[src/rtl/fifo_port_ctrl.sv]
// fifo_port_ctrl: shares the write port of a small push/pop FIFO between two
// producers (round-robin) and schedules single-word pops for one consumer.
// Keeps its own occupancy count so registered push/pop never overrun the FIFO,
// and raises a sticky flag if that count disagrees with the FIFO's flags.
module fifo_port_ctrl #(
    parameter int unsigned DW    = 8,
    parameter int unsigned DEPTH = 4
) (
    input  logic                         clk,
    input  logic                         reset,
    input  logic                         a_req,
    input  logic [DW-1:0]                a_data,
    output logic                         a_gnt,
    input  logic                         b_req,
    input  logic [DW-1:0]                b_data,
    output logic                         b_gnt,
    input  logic                         c_req,
    output logic                         c_valid,
    output logic [DW-1:0]                c_data,
    output logic                         push,
    output logic [DW-1:0]                data_in,
    output logic                         pop,
    input  logic [DW-1:0]                fifo_dout,
    input  logic                         fifo_full,
    input  logic                         fifo_empty,
    output logic [$clog2(DEPTH+1)-1:0]   occ,
    output logic                         sync_err
);

    localparam int unsigned CW = $clog2(DEPTH + 1);
    localparam logic [CW-1:0] OCC_FULL  = CW'(DEPTH);
    localparam logic [CW:0]   DEPTH_EXT = (CW + 1)'(DEPTH);

    typedef enum logic {
        GNT_A = 1'b0,
        GNT_B = 1'b1
    } gnt_t;

    gnt_t last_gnt, last_gnt_next;
    logic space;
    logic avail;

    // Write space counts the push already in flight, closing the fill race.
    assign space = ({1'b0, occ} + (CW + 1)'(push)) < DEPTH_EXT;
    assign avail = (occ != '0);

    // Last-grant register for round-robin fairness.
    always_ff @(posedge clk) begin
        if (!reset) begin
            last_gnt <= GNT_B;
        end else begin
            last_gnt <= last_gnt_next;
        end
    end

    // Grant decision and next round-robin state; no grants while in reset.
    always_comb begin
        a_gnt         = 1'b0;
        b_gnt         = 1'b0;
        last_gnt_next = last_gnt;
        if (reset && space) begin
            if (a_req && b_req) begin
                if (last_gnt == GNT_B) begin
                    a_gnt = 1'b1;
                end else begin
                    b_gnt = 1'b1;
                end
            end else if (a_req) begin
                a_gnt = 1'b1;
            end else if (b_req) begin
                b_gnt = 1'b1;
            end
        end
        if (a_gnt) begin
            last_gnt_next = GNT_A;
        end else if (b_gnt) begin
            last_gnt_next = GNT_B;
        end
    end

    // Write pipeline: a grant becomes a registered push one cycle later.
    always_ff @(posedge clk) begin
        if (!reset) begin
            push    <= 1'b0;
            data_in <= '0;
        end else begin
            push <= a_gnt | b_gnt;
            if (a_gnt) begin
                data_in <= a_data;
            end else if (b_gnt) begin
                data_in <= b_data;
            end
        end
    end

    // Pop scheduling (never back-to-back) and read-data capture.
    always_ff @(posedge clk) begin
        if (!reset) begin
            pop     <= 1'b0;
            c_valid <= 1'b0;
            c_data  <= '0;
        end else begin
            pop     <= c_req && avail && !pop;
            c_valid <= pop;
            if (pop) begin
                c_data <= fifo_dout;
            end
        end
    end

    // Occupancy count from completed pushes and pops.
    always_ff @(posedge clk) begin
        if (!reset) begin
            occ <= '0;
        end else begin
            case ({push, pop})
                2'b10:   occ <= occ + 1'b1;
                2'b01:   occ <= occ - 1'b1;
                default: occ <= occ;
            endcase
        end
    end

    // Sticky consistency check, only while no push/pop is in flight.
    always_ff @(posedge clk) begin
        if (!reset) begin
            sync_err <= 1'b0;
        end else if (!push && !pop &&
                     (((occ == OCC_FULL) != fifo_full) ||
                      ((occ == '0) != fifo_empty))) begin
            sync_err <= 1'b1;
        end
    end

endmodule

[config.mk]
export PLATFORM = ihp-sg13g2
export DESIGN_NAME = fifo_port_ctrl
export DESIGN_NICKNAME = d
export VERILOG_FILES = /design/src/rtl/fifo_port_ctrl.sv
export SDC_FILE = /design/constraint.sdc
export NUM_CORES = 1
export LEC_CHECK = 0
export ABC_AREA = 1
export BUFFER_PORTS_ARGS = -buffer_cell sg13g2_buf_4
export CAP_MARGIN = 20
export CORE_ASPECT_RATIO = 0.75
export CORE_MARGIN = 35
export CORE_UTILIZATION = 35
export DETAILED_ROUTE_END_ITERATION = 10
export PLACE_DENSITY = 0.56
export SYNTH_ARGS = -nofsm -noshare
export SYNTH_HDL_FRONTEND = slang
export SYNTH_SLANG_ARGS = --single-unit
[constraint.sdc]
create_clock -name clk -period 1.1 [get_ports clk]
set_clock_uncertainty 0.15 [all_clocks]
set_input_delay 0.165 -clock clk [delete_from_list [all_inputs] [get_ports clk]]
set_output_delay 0.165 -clock clk [all_outputs]
set_load 0.005 [all_outputs]
* Yosys cells after proc, flatten, opt, wreduce, memory -nomap -nowiden *
Index checks and enable logic that the tools add are counted.

storage, ports and cells
  register bits after elaboration = 24
  output and inout port bits = 25

cells by class
  $add $sub $neg = 3
  $lt $le $gt $ge = 1
  eq/ne operators = 5
  multiplexer cells = 14
  bitwise operators = 1
  reduce and logical (&&, ||, !) cells = 13

operator list
  kind                                                         number
  two-way mux 8 bit                                            2
  two-way mux 1 bit                                            11
  logical AND 1 bit                                            6
  case mux 3 bit (2 select lines)                              1
  adder 3 x 1 -> 4 bit                                         1
  less-than comparator 4 x 3 -> 1 bit (second input constant)  1
  nonzero test 2 bit                                           2
  adder 3 x 1 -> 3 bit (second input constant)                 1
  == test 3 bit (second input constant)                        1
  logical NOT 3 bit                                            1
  nonzero test 3 bit                                           1
  subtractor 3 x 1 -> 3 bit (second input constant)            1
  == test 2 x 1 -> 1 bit (second input constant)               1
  == test 2 bit (second input constant)                        1
  logical NOT 1 bit                                            2
  inequality test 1 bit                                        2
  logical OR 1 bit                                             1
  bitwise OR 1 bit                                             1

* Logic depth before layout (Yosys ltp) *
Gate-level depths: netlist (run 1).

  word-level depth = 6
  gate-level depth with buffers = 9
  depth with buffers taken out = 8

* Worst setup path after synthesis (run 1) *
No wires, ideal clock.

  path kind = reg2reg
  start point = register occ[0]
  end point = register data_in[0]
  library setup time = 0.118 ns
  arrival = 0.786 ns
  path slack = 0.047 ns
  cell stages (with the launch flop) = 10
  path buffers = 2
  cells stage by stage = dfrbpq_1 > nand2_1 > nor2b_1 > nor2b_2 > buf_8 > o21ai_1 > buf_4 > nand2b_2 > nand2_1 > nor2_1

on the way
  cells in the longest elaborated chain, start to end = 5

ends and longest elaborated chain
  what                                                            RTL line  text
  start, declared                                                 26        output logic [$clog2(DEPTH+1)-1:0] occ,
  start signal, assigned                                          117       2'b10: occ <= occ + 1'b1;
  start signal, assigned                                          118       2'b01: occ <= occ - 1'b1;
  adder 3 x 1 -> 4 bit (*)                                        44        assign space = ({1'b0, occ} + (CW + 1)'(push)) < DEPTH_EXT;
  less-than comparator 4 x 3 -> 1 bit (*)                         44
  logical AND 1 bit (*)                                           61        if (reset && space) begin
  two-way mux 1 bit                                               61
  two-way mux 8 bit / nonzero test 2 bit (equally long branches)  -
  end signal, assigned                                            89        data_in <= a_data;
  end signal, assigned                                            91        data_in <= b_data;
  end, declared                                                   21        output logic [DW-1:0] data_in,

Mark *: on every way between the ends. The rest lies on a longest branch, timed or not.
A chain may end at the register's enable or synchronous reset.

* Final worst setup path (run 1) *
  start point = register occ[2]
  end point = output port a_gnt

on the way
  cells in the longest elaborated chain, start to end = 4

ends and longest elaborated chain
  what                                 RTL line  text
  adder 3 x 1 -> 4 bit                 44
  less-than comparator 4 x 3 -> 1 bit  44
  logical AND 1 bit                    61
  two-way mux 1 bit                    61
  end, declared                        13        output logic a_gnt,

No other way between the ends.

==> results of run 1 <==
==> metrics by stage <==
stage / area (sq um) / utilization [%]
detailed placement: 3400 / 56.2
CTS: 3680 / 60.9
global placement: 3400 / 56.2
global route: 3710 / 61.3
floorplan: 2510 / -
finish: 3710 / 61.3
==> state kept, by name, indices dropped and copies added (netlist names) <==
register and flops:
last_gnt 1, c_data 8, push 1, occ 3, pop 1, sync_err 1, c_valid 1, data_in 8
==> metal layers <==
metal,track usage [%],vias up,wire (microns)
Metal2,10.2,499,3940
Metal5,0,-,0
Metal1,-,710,-
Metal4,0,0,18
Metal3,5.42,5,2470
==> cell usage after synthesis <==
library cell	instances	area (sq um)
nand2_2	1	10.9
o21ai_1	13	118
nand2b_2	8	116
tiehi	1	7.26
inv_4	1	10.9
and3_1	1	12.7
buf_8	1	23.6
a21oi_2	2	29.0
xor2_1	1	14.5
nand3_1	10	90.7
nor2b_2	1	12.7
nand2_1	44	319
nor2_2	1	10.9
dfrbpq_1	24	1180
nor2b_1	10	90.7
nor3_1	1	9.07
a21oi_1	4	36.3
buf_1	1	7.26
buf_4	1	14.5
nor2_1	16	116
inv_1	21	114
==> cell usage in the layout (no fill, tap or decap), types with 2 or more instances in the layout <==
cell	netlist	final
dfrbpq_2	0	4
buf_4	1	62
inv_4	1	2
nor2_2	1	3
inv_1	21	20
buf_8	1	3
nor2b_2	1	2
o21ai_1	13	13
buf_1	1	12
nand2_2	1	4
a21oi_1	4	3
nand2_1	44	41
a21oi_2	2	3
nor2_1	16	14
dlygate4sd3_1	0	8
tiehi	1	24
nand3_1	10	10
nand2b_2	8	8
nor2b_1	10	9
buf_2	0	2
dfrbpq_1	24	20
==> power by group <==
group | switching (W) | internal [W]
clock | 0.000188 | 0.000168
combinational | 0.000293 | 0.000366
sequential | 0.0000548 | 0.00135
==> worst max-delay path by stage <==
| stage | from | to | depth (start not counted) |
|---|---|---|---|
| after floorplan | occ[0] | data_in[0] | 9 |
| after global placement | reset | data_in[2] | 10 |
| after detailed placement | reset | data_in[2] | 10 |
| after CTS | occ[2] | a_gnt | 6 |
| after global routing | occ[2] | a_gnt | 6 |
| final | occ[2] | a_gnt | 6 |
==> cell families (layout without fill, tap and decap cells) <==
family,Yosys count,in the layout,share of synthesized area [%]
AO/OA/AOI/OAI,19,19,7.83
XOR/XNOR,1,1,0.620
buffers and inverters,25,109,7.29
AND/OR/NAND/NOR,93,93,33.7
other,1,24,0.310
flip-flops,24,24,50.2
==> worst max-delay path, delay by kind of cell (launching register included) <==
family	cells	cell delay [ps]
DFF	1	200
buffers and inverters	3	170
and+or+nand+nor	3	270
==> timing repair <==
item                                    CTS  global route
endpoints found under the setup margin    2            11
hold buffers                              8             0
setup buffers                             6             0
pin swaps                                 1             3
gates resized for setup                   9             9
endpoints found under the hold margin     8             0
==> layout make-up <==
type                            instances  area, sq um
Timing Repair Buffer                   82         1130
Multi-Input combinational cell        113         1010
Tie cell                               24          174
Sequential cell                        24         1180
Inverter                               22          131
Fill cell                             331         2340
Clock buffer                            5         72.6
==> out/results.ini, run 1 <==
[timing]
drv_slew=0
tightest_slew_ps=142
drv_fanout=0
setup_viol=2
timing.final.crit_share_pct=104
worst_slack_ps=-43.8
finalSetupTns_ps=-64.0
hold_ws_ps=34.4
final-hold-violation-count=0
fin_crit_ps=1140
maxSlewHeadroom_pct=94.3
rsz0062_at_grt=true
clock.fmax_ghz=0.874

[critical_path]
worst_setup_path_end_kind=primary output
r2r_start=occ[2]
reg2regPathDepth=9
path_cells=nor2_2 > nor2b_2 > nand2_2 > buf_8 > inv_4 > buf_8
slowest_stage=dfrbpq_2
critical_path_class=register to primary output
cp_data_arrival_time_ps=830
critPathMaxFanout=2
rrSetupSlack_ps=-20
r2r_end=data_in[2]
cp-start-kind=register
cp_common_cell=buf_8
worstPathRequired_ps=780
slowest_delay_ps=200

[power_and_ir_drop]
peakVddDrop_uv=5900
p_per_area_nw_per_um2=653
power_w=0.00242
p_leak_nw=174

[final_layout]
nets=303
n_antenna_cell=0
area.growth.synth_to_final_pct=58.4
final_cells=270
drive_gt1_share_pct=34.4

[routing]
num_vias=1214
drt_iter0_markers=53
routed_wl_mm=6.42
viasPerCell=4.50
drt-pass1-iter-count=4
ant_nets=0
routedWlPerCell_microns=23.8
drc=0

[cts]
cts_buffer_depth=2
clock-sinks=24
cts_tree=done
clkTransAtPathRegs_ps=50
clock_latency_ps=190
cts_buffers=5
cts-root-buf=buf_4
htree_levels=2

[synth]
ys_types=21
synth_cells=163
ys_seq_area_share_pct=50.2
synthesis.area_sq_um=2340
synth_area_per_cell_sq_um=14.4
yosysWarnings=1
ys_seq_elements=24

[die]
coreArea_sq_um=6050
start_util_pct=38.7
die_w_microns=164
dieArea_sq_um=23200
rows=17
die_height_microns=141
tap-cell-count=0
ios=56

[place]
dp_slack_ps=0.270
place_congestion=0.493
dp.final_hpwl_mm=5.31
place.port_buffers=55
dp.cells=252

[min_path]
whs_path_depth=3
min_path_type=primary input to register
min-delay-start=fifo_dout[1]
holdPathEnd=c_data[1]

[global_route]
grt_use_total_pct=3.78
grt_pass1_wl_mm=9.43
grt_max_degree=9
grt_antenna_before_repair=0
grt_pass1_vias=1344
grt-ovfl-total=0

[job]
drv_cap=0

[outcome]
failed_checks=setup timing
status=complete, but fails checks

No activity file was read; power rests on OpenSTA's default activity.
==> run 2, diff against run 1 <==
Settings changed: CORE_ASPECT_RATIO 0.75 to not set.
==> out/results.ini, run 2 (synthesis results as in run 1) <==
[outcome]
status=complete, but fails checks
failed_checks=setup timing

[global_route]
grt_util_metal3_pct=6.04  ; +0.62 points
grt-ovfl-total=0  ; unchanged
grt_busiest_layer=Metal2
grt_antenna_before_repair=0  ; unchanged
use_metal4_pct=0  ; unchanged
grt_pass1_vias=1374  ; +2.2%
grt_pass1_wl_mm=9.71  ; +3.0%
grt_use_total_pct=3.81  ; +0.024 points
grt_use_metal2_pct=9.56  ; -0.65 points
grt_max_degree=9  ; unchanged

[critical_path]
cp-start-kind=register
rrSetupSlack_ps=-10  ; about the same
worstPathRequired_ps=780  ; about the same
cp-endpoint=a_gnt
r2r_start=occ[2]
worst_setup_path_end_kind=primary output
critPathMaxFanout=2  ; unchanged
critical_path_class=register to primary output
cp-startpoint=occ[2]
cp_data_arrival_time_ps=830  ; about the same
r2r_end=data_in[4]
reg2regPathDepth=8  ; -1

[timing]
drv_slew=0  ; unchanged
finalSetupTns_ps=-68.2  ; -4.22 ps
final-hold-violation-count=0  ; unchanged
rsz0062_at_grt=true
tightest_slew_ps=189  ; +47.5 ps
timing.final.crit_share_pct=105  ; +0.55 points
drv_fanout=0  ; unchanged
clock.fmax_ghz=0.870  ; -0.53%
worst_slack_ps=-49.9  ; -6.08 ps
fin_crit_ps=1150  ; +6.08 ps
setup_viol=3  ; +1
maxSlewHeadroom_pct=92.4  ; -1.9 points

[routing]
ant_nets=0  ; unchanged
viasPerCell=4.56  ; +1.4%
num_vias=1267  ; +4.4%
routed_wl_mm=6.44  ; +0.31%
wl_metal2_mm=3.71  ; -5.8%
drt-pass1-iter-count=4  ; unchanged
routedWlPerCell_microns=23.2  ; -2.6%
metal4WireLength_microns=29  ; +61%
drc=0  ; unchanged
metal3_length_mm=2.71  ; +9.7%
drt_iter0_markers=57  ; +7.5%

[final_layout]
drive_gt1_share_pct=38.1  ; +3.7 points
fin_area_sq_um=3820  ; +3.1%
fillers=347  ; +4.8%
area.growth.synth_to_final_pct=63.4
post-route-util_pct=62.0  ; +0.66 points
nets=311  ; +2.6%
layout_commonest_cell=buf_4
top_regs=c_data x8, data_in x8, occ x3
final_cell_mix=61 x buf_4, 37 x nand2_1, 24 x tiehi
n_antenna_cell=0  ; unchanged
regArea_sq_um=1180  ; -0.15%
multiInputGateArea_sq_um=1050  ; +3.0%

[die]
start_util_pct=37.9  ; -0.77 points
die_w_microns=152  ; -7.7%
rows=20  ; +3
die_height_microns=152  ; +7.8%
ios=56  ; unchanged
tap-cell-count=0  ; unchanged
dieArea_sq_um=23000  ; -0.51%
coreArea_sq_um=6170  ; +2.0%

[power_and_ir_drop]
p_int_w=0.00192  ; +1.8%
p_leak_nw=174  ; -0.34%
p_comb_share_pct=29.1  ; +1.9 points
p_seq_share_pct=56.8  ; -1.2 points
power_switching_w=0.000559  ; +4.1%
power_w=0.00248  ; +2.3%
peakVddDrop_uv=6670  ; +13%
p_clk_share_pct=14.2  ; -0.5 points
p_per_area_nw_per_um2=648  ; -0.76%
swShare_pct=22.5  ; +0.38 points

[job]
drv_cap=0  ; unchanged

[cts]
clkTransAtPathRegs_ps=50  ; about the same
cts-root-buf=buf_4
cts_tree=done
cts_buffers=5  ; unchanged
cts_buffer_depth=2  ; unchanged
clock_latency_ps=190  ; about the same
clock-sinks=24  ; unchanged
htree_levels=2  ; unchanged

[min_path]
min_path_type=primary input to register
whs_path_depth=3  ; unchanged

[place]
place.port_buffers=55  ; unchanged
place_congestion=0.525  ; +6.5%
dpl-instance-area_sq_um=3430  ; +0.85%
dp.final_hpwl_mm=5.27  ; -0.70%

-- run 2: changes by cell type in the layout (fill, tap and decap cells not counted), moves of 2 or more --
cell | previous run | this run
buf_1 | 12 | 14
buf_2 | 2 | 7
nand2_1 | 41 | 37
nand2_2 | 4 | 8
nor2_1 | 14 | 11
nor2_2 | 3 | 6
-- run 2: per-stage QoR --
| step | hold slack, ps | instances | worst slack (ps) |
|---|---|---|---|
| detailed placement | 135 | 254 | -43.4 |
| global placement | 131 | 254 | 10.9 |
| global route | 51.4 | 278 | -107 |
| CTS | 49.9 | 275 | -42.6 |
| floorplan | 99.6 | 186 | 46.6 |
| finish | 57.3 | 278 | -49.9 |
-- run 2: how the worst min path moves through the flow --
| stage | start | end | slack (ps) |
|---|---|---|---|
| after global placement | c_data[5] | c_data[5] | 130 |
| after floorplan | reset | occ[1] | 100 |
| final | a_req | push | 60 |
| after CTS | a_req | push | 50 |
| after global routing | a_req | push | 50 |
| after detailed placement | c_data[4] | c_data[4] | 140 |
-- run 2: repair_timing --
action / CTS / global route
endpoints found under the setup margin: 10 / 12
hold buffers: 9 / 0
gates resized for setup: 10 / 18
endpoints found under the hold margin: 9 / 0
setup buffers: 7 / 5
cloned: 0 / 0
pin swaps: 2 / 5
-- run 2: layout make-up --
class / count / area share, %
clock buffer: 5 / 1.90
sequential: 24 / 30.9
timing repair buffer: 90 / 31.9
multi-input combinational: 113 / 27.3
tie: 24 / 4.55
inverter: 22 / 3.46
-- run 2: routing by layer --
metal	part of all wire, %	vias up
Metal4	0.45	0
Metal1	-	729
Metal3	42	8
Metal2	58	530
Metal5	0	-
-- run 2: worst max-delay path, cell delays in order, from the launching register on --
cell      delay, ps
dfrbpq_1        190
nor2_2           60
nor2b_2         140
nand2_2          80
buf_8            90
inv_4            20
buf_8            60
-- run 2: power groups by stage --
stage          clock, W  combinational (W)  sequential (W)
2_1_floorplan         0           0.000282         0.00141
3_3_place_gp          0           0.000608         0.00141
3_5_place_dp          0           0.000617         0.00142
4_1_cts        0.000369           0.000686         0.00141
5_1_grt        0.000393           0.000794         0.00142
6_report       0.000351           0.000720         0.00141
==> run 3, diff against run 2 <==
Settings changed: BUFFER_PORTS_ARGS -buffer_cell sg13g2_buf_4 to not set, DONT_BUFFER_PORTS set to 1, HOLD_SLACK_MARGIN set to 0.06, PLACE_DENSITY 0.56 to 0.46.
==> out/results.ini, run 3 (synthesis results as in run 1) <==
[place]
dp.final_hpwl_mm=4.91  ; -6.8%
dp.cells=200  ; -21%
place_congestion=0.519  ; -1.2%
place.port_buffers=0  ; -100%

[timing]
hold_ws_ps=-103  ; -160 ps
fin_crit_ps=1100  ; -49.8 ps
drv_fanout=0  ; unchanged
maxSlewHeadroom_pct=92.6  ; +0.17 points
setup_viol=1  ; -2
worst_slack_ps=-0.116  ; +49.8 ps
tightest_slew_ps=185  ; -4.30 ps
clock.fmax_ghz=0.909  ; +4.5%
drv_slew=0  ; unchanged
final-hold-violation-count=13  ; +13
timing.final.crit_share_pct=100  ; -4.5 points
rsz0062_at_grt=true

[die]
die_w_microns=152  ; unchanged
dieArea_sq_um=23000  ; unchanged
tap-cell-count=0  ; unchanged
rows=20  ; unchanged
die_height_microns=152  ; unchanged
ios=56  ; unchanged
coreArea_sq_um=6170  ; unchanged
start_util_pct=37.9  ; unchanged

[final_layout]
drive_gt1_share_pct=19.4  ; -19 points
top_regs=c_data x8, data_in x8, occ x3
final_cell_mix=39 x nand2_1, 24 x tiehi, 20 x inv_1
area.growth.synth_to_final_pct=28.1
final_cells=222  ; -20%
layout_commonest_cell=nand2_1
n_antenna_cell=0  ; unchanged
nets=255  ; -18%

[routing]
viasPerCell=4.81  ; +5.5%
routed_wl_mm=5.94  ; -7.9%
drt_iter0_markers=57  ; unchanged
drc=0  ; unchanged
routedWlPerCell_microns=26.7  ; +15%
ant_nets=0  ; unchanged
drt-pass1-iter-count=4  ; unchanged
num_vias=1067  ; -16%

[global_route]
grt_use_total_pct=3.44  ; -0.37 points
grt_antenna_before_repair=0  ; unchanged
grt_pass1_wl_mm=8.68  ; -11%
grt-ovfl-total=0  ; unchanged
grt_pass1_vias=1198  ; -13%
grt_max_degree=13  ; +4

[power_and_ir_drop]
peakVddDrop_uv=3760  ; -44%
p_leak_nw=212  ; +22%
p_per_area_nw_per_um2=756  ; +17%

[cts]
htree_levels=2  ; unchanged
cts_buffers=5  ; unchanged
clock-sinks=24  ; unchanged
cts_tree=done
clkTransAtPathRegs_ps=50  ; about the same
cts_buffer_depth=2  ; unchanged
cts-root-buf=buf_4
clock_latency_ps=190  ; about the same

[critical_path]
slowest_delay_ps=190  ; about the same
slowest_stage=dfrbpq_2
critical_path_class=register to primary output
critPathMaxFanout=4  ; +2
cp-start-kind=register
path_buf_inv=2  ; -1
crit_family=simple AND/OR/NAND/NOR gates
worst_setup_path_end_kind=primary output
path_cells=nor2_2 > nor2b_2 > nand2_2 > buf_8 > inv_4
worstPathRequired_ps=780  ; about the same
cp_data_arrival_time_ps=790  ; -40 ps

[min_path]
min_path_type=primary input to register

[outcome]
failed_checks=hold timing, setup timing
status=complete, but fails checks

[job]
drv_cap=0  ; unchanged

[run 3: cell count changes in the layout (fill, tap and decap cells not counted), sizes merged]
cell and delta:
buf -57, dlygate4sd3 +1
[run 3: timing repair]
item | 4_1_cts | 5_1_grt
setup endpoints to repair | 3 | 12
resized for setup | 11 | 13
hold endpoints to repair | 22 | 15
pin swaps | 2 | 7
setup buffers | 5 | 2
cloned | 0 | 0
hold buffers | 9 | 1
[run 3: path summary, 6_finish.rpt]
| check | from | end | slack [ps] | cells past startpoint |
|---|---|---|---|---|
| worst max-delay path | occ[2] | a_gnt | -0.1 | 5 |
| worst min-delay path | reset | last_gnt | -100 | 1 |
| worst max register to register | occ[2] | data_in[2] | -0.1 | 9 |
| worst min register to register | c_data[0] | c_data[0] | 170 | 2 |
[run 3: cell type report]
cell class                      instances  area [sq um]
Fill cell                             377          3170
Sequential cell                        24          1180
Multi-Input combinational cell        113          1020
Timing Repair Buffer                   34           417
Tie cell                               24           174
Inverter                               22           131
Clock buffer                            5          72.6
[run 3: report_power, final]
group	switching [W]	internal, W
Clock	0.000183	0.000168
Combinational	0.000249	0.000243
Sequential	0.0000718	0.00135
[run 3: layer usage]
layer / up-vias / GRT usage, % / share of wire, % / wire length (microns)
Metal5: - / 0 / 0 / 0
Metal4: 0 / 0 / 0.57 / 34
Metal3: 7 / 5.54 / 42 / 2470
Metal2: 442 / 8.53 / 58 / 3430
Metal1: 618 / - / - / -
[run 3: per-stage QoR]
stage / total power (W) / cell area (sq um) / setup slack, ps / setup TNS, ps / utilization, %
2_1_floorplan: 0.00169 / 2510 / 46.6 / 0 / -
3_3_place_gp: 0.00183 / 2620 / 48.2 / 0 / 42.5
3_5_place_dp: 0.00184 / 2620 / -1.03 / -1.03 / 42.5
4_1_cts: 0.00224 / 2910 / 0.330 / 0 / 47.2
5_1_grt: 0.00239 / 3000 / -53.3 / -501 / 48.6
6_report: 0.00227 / 3000 / -0.116 / -0.116 / 48.6
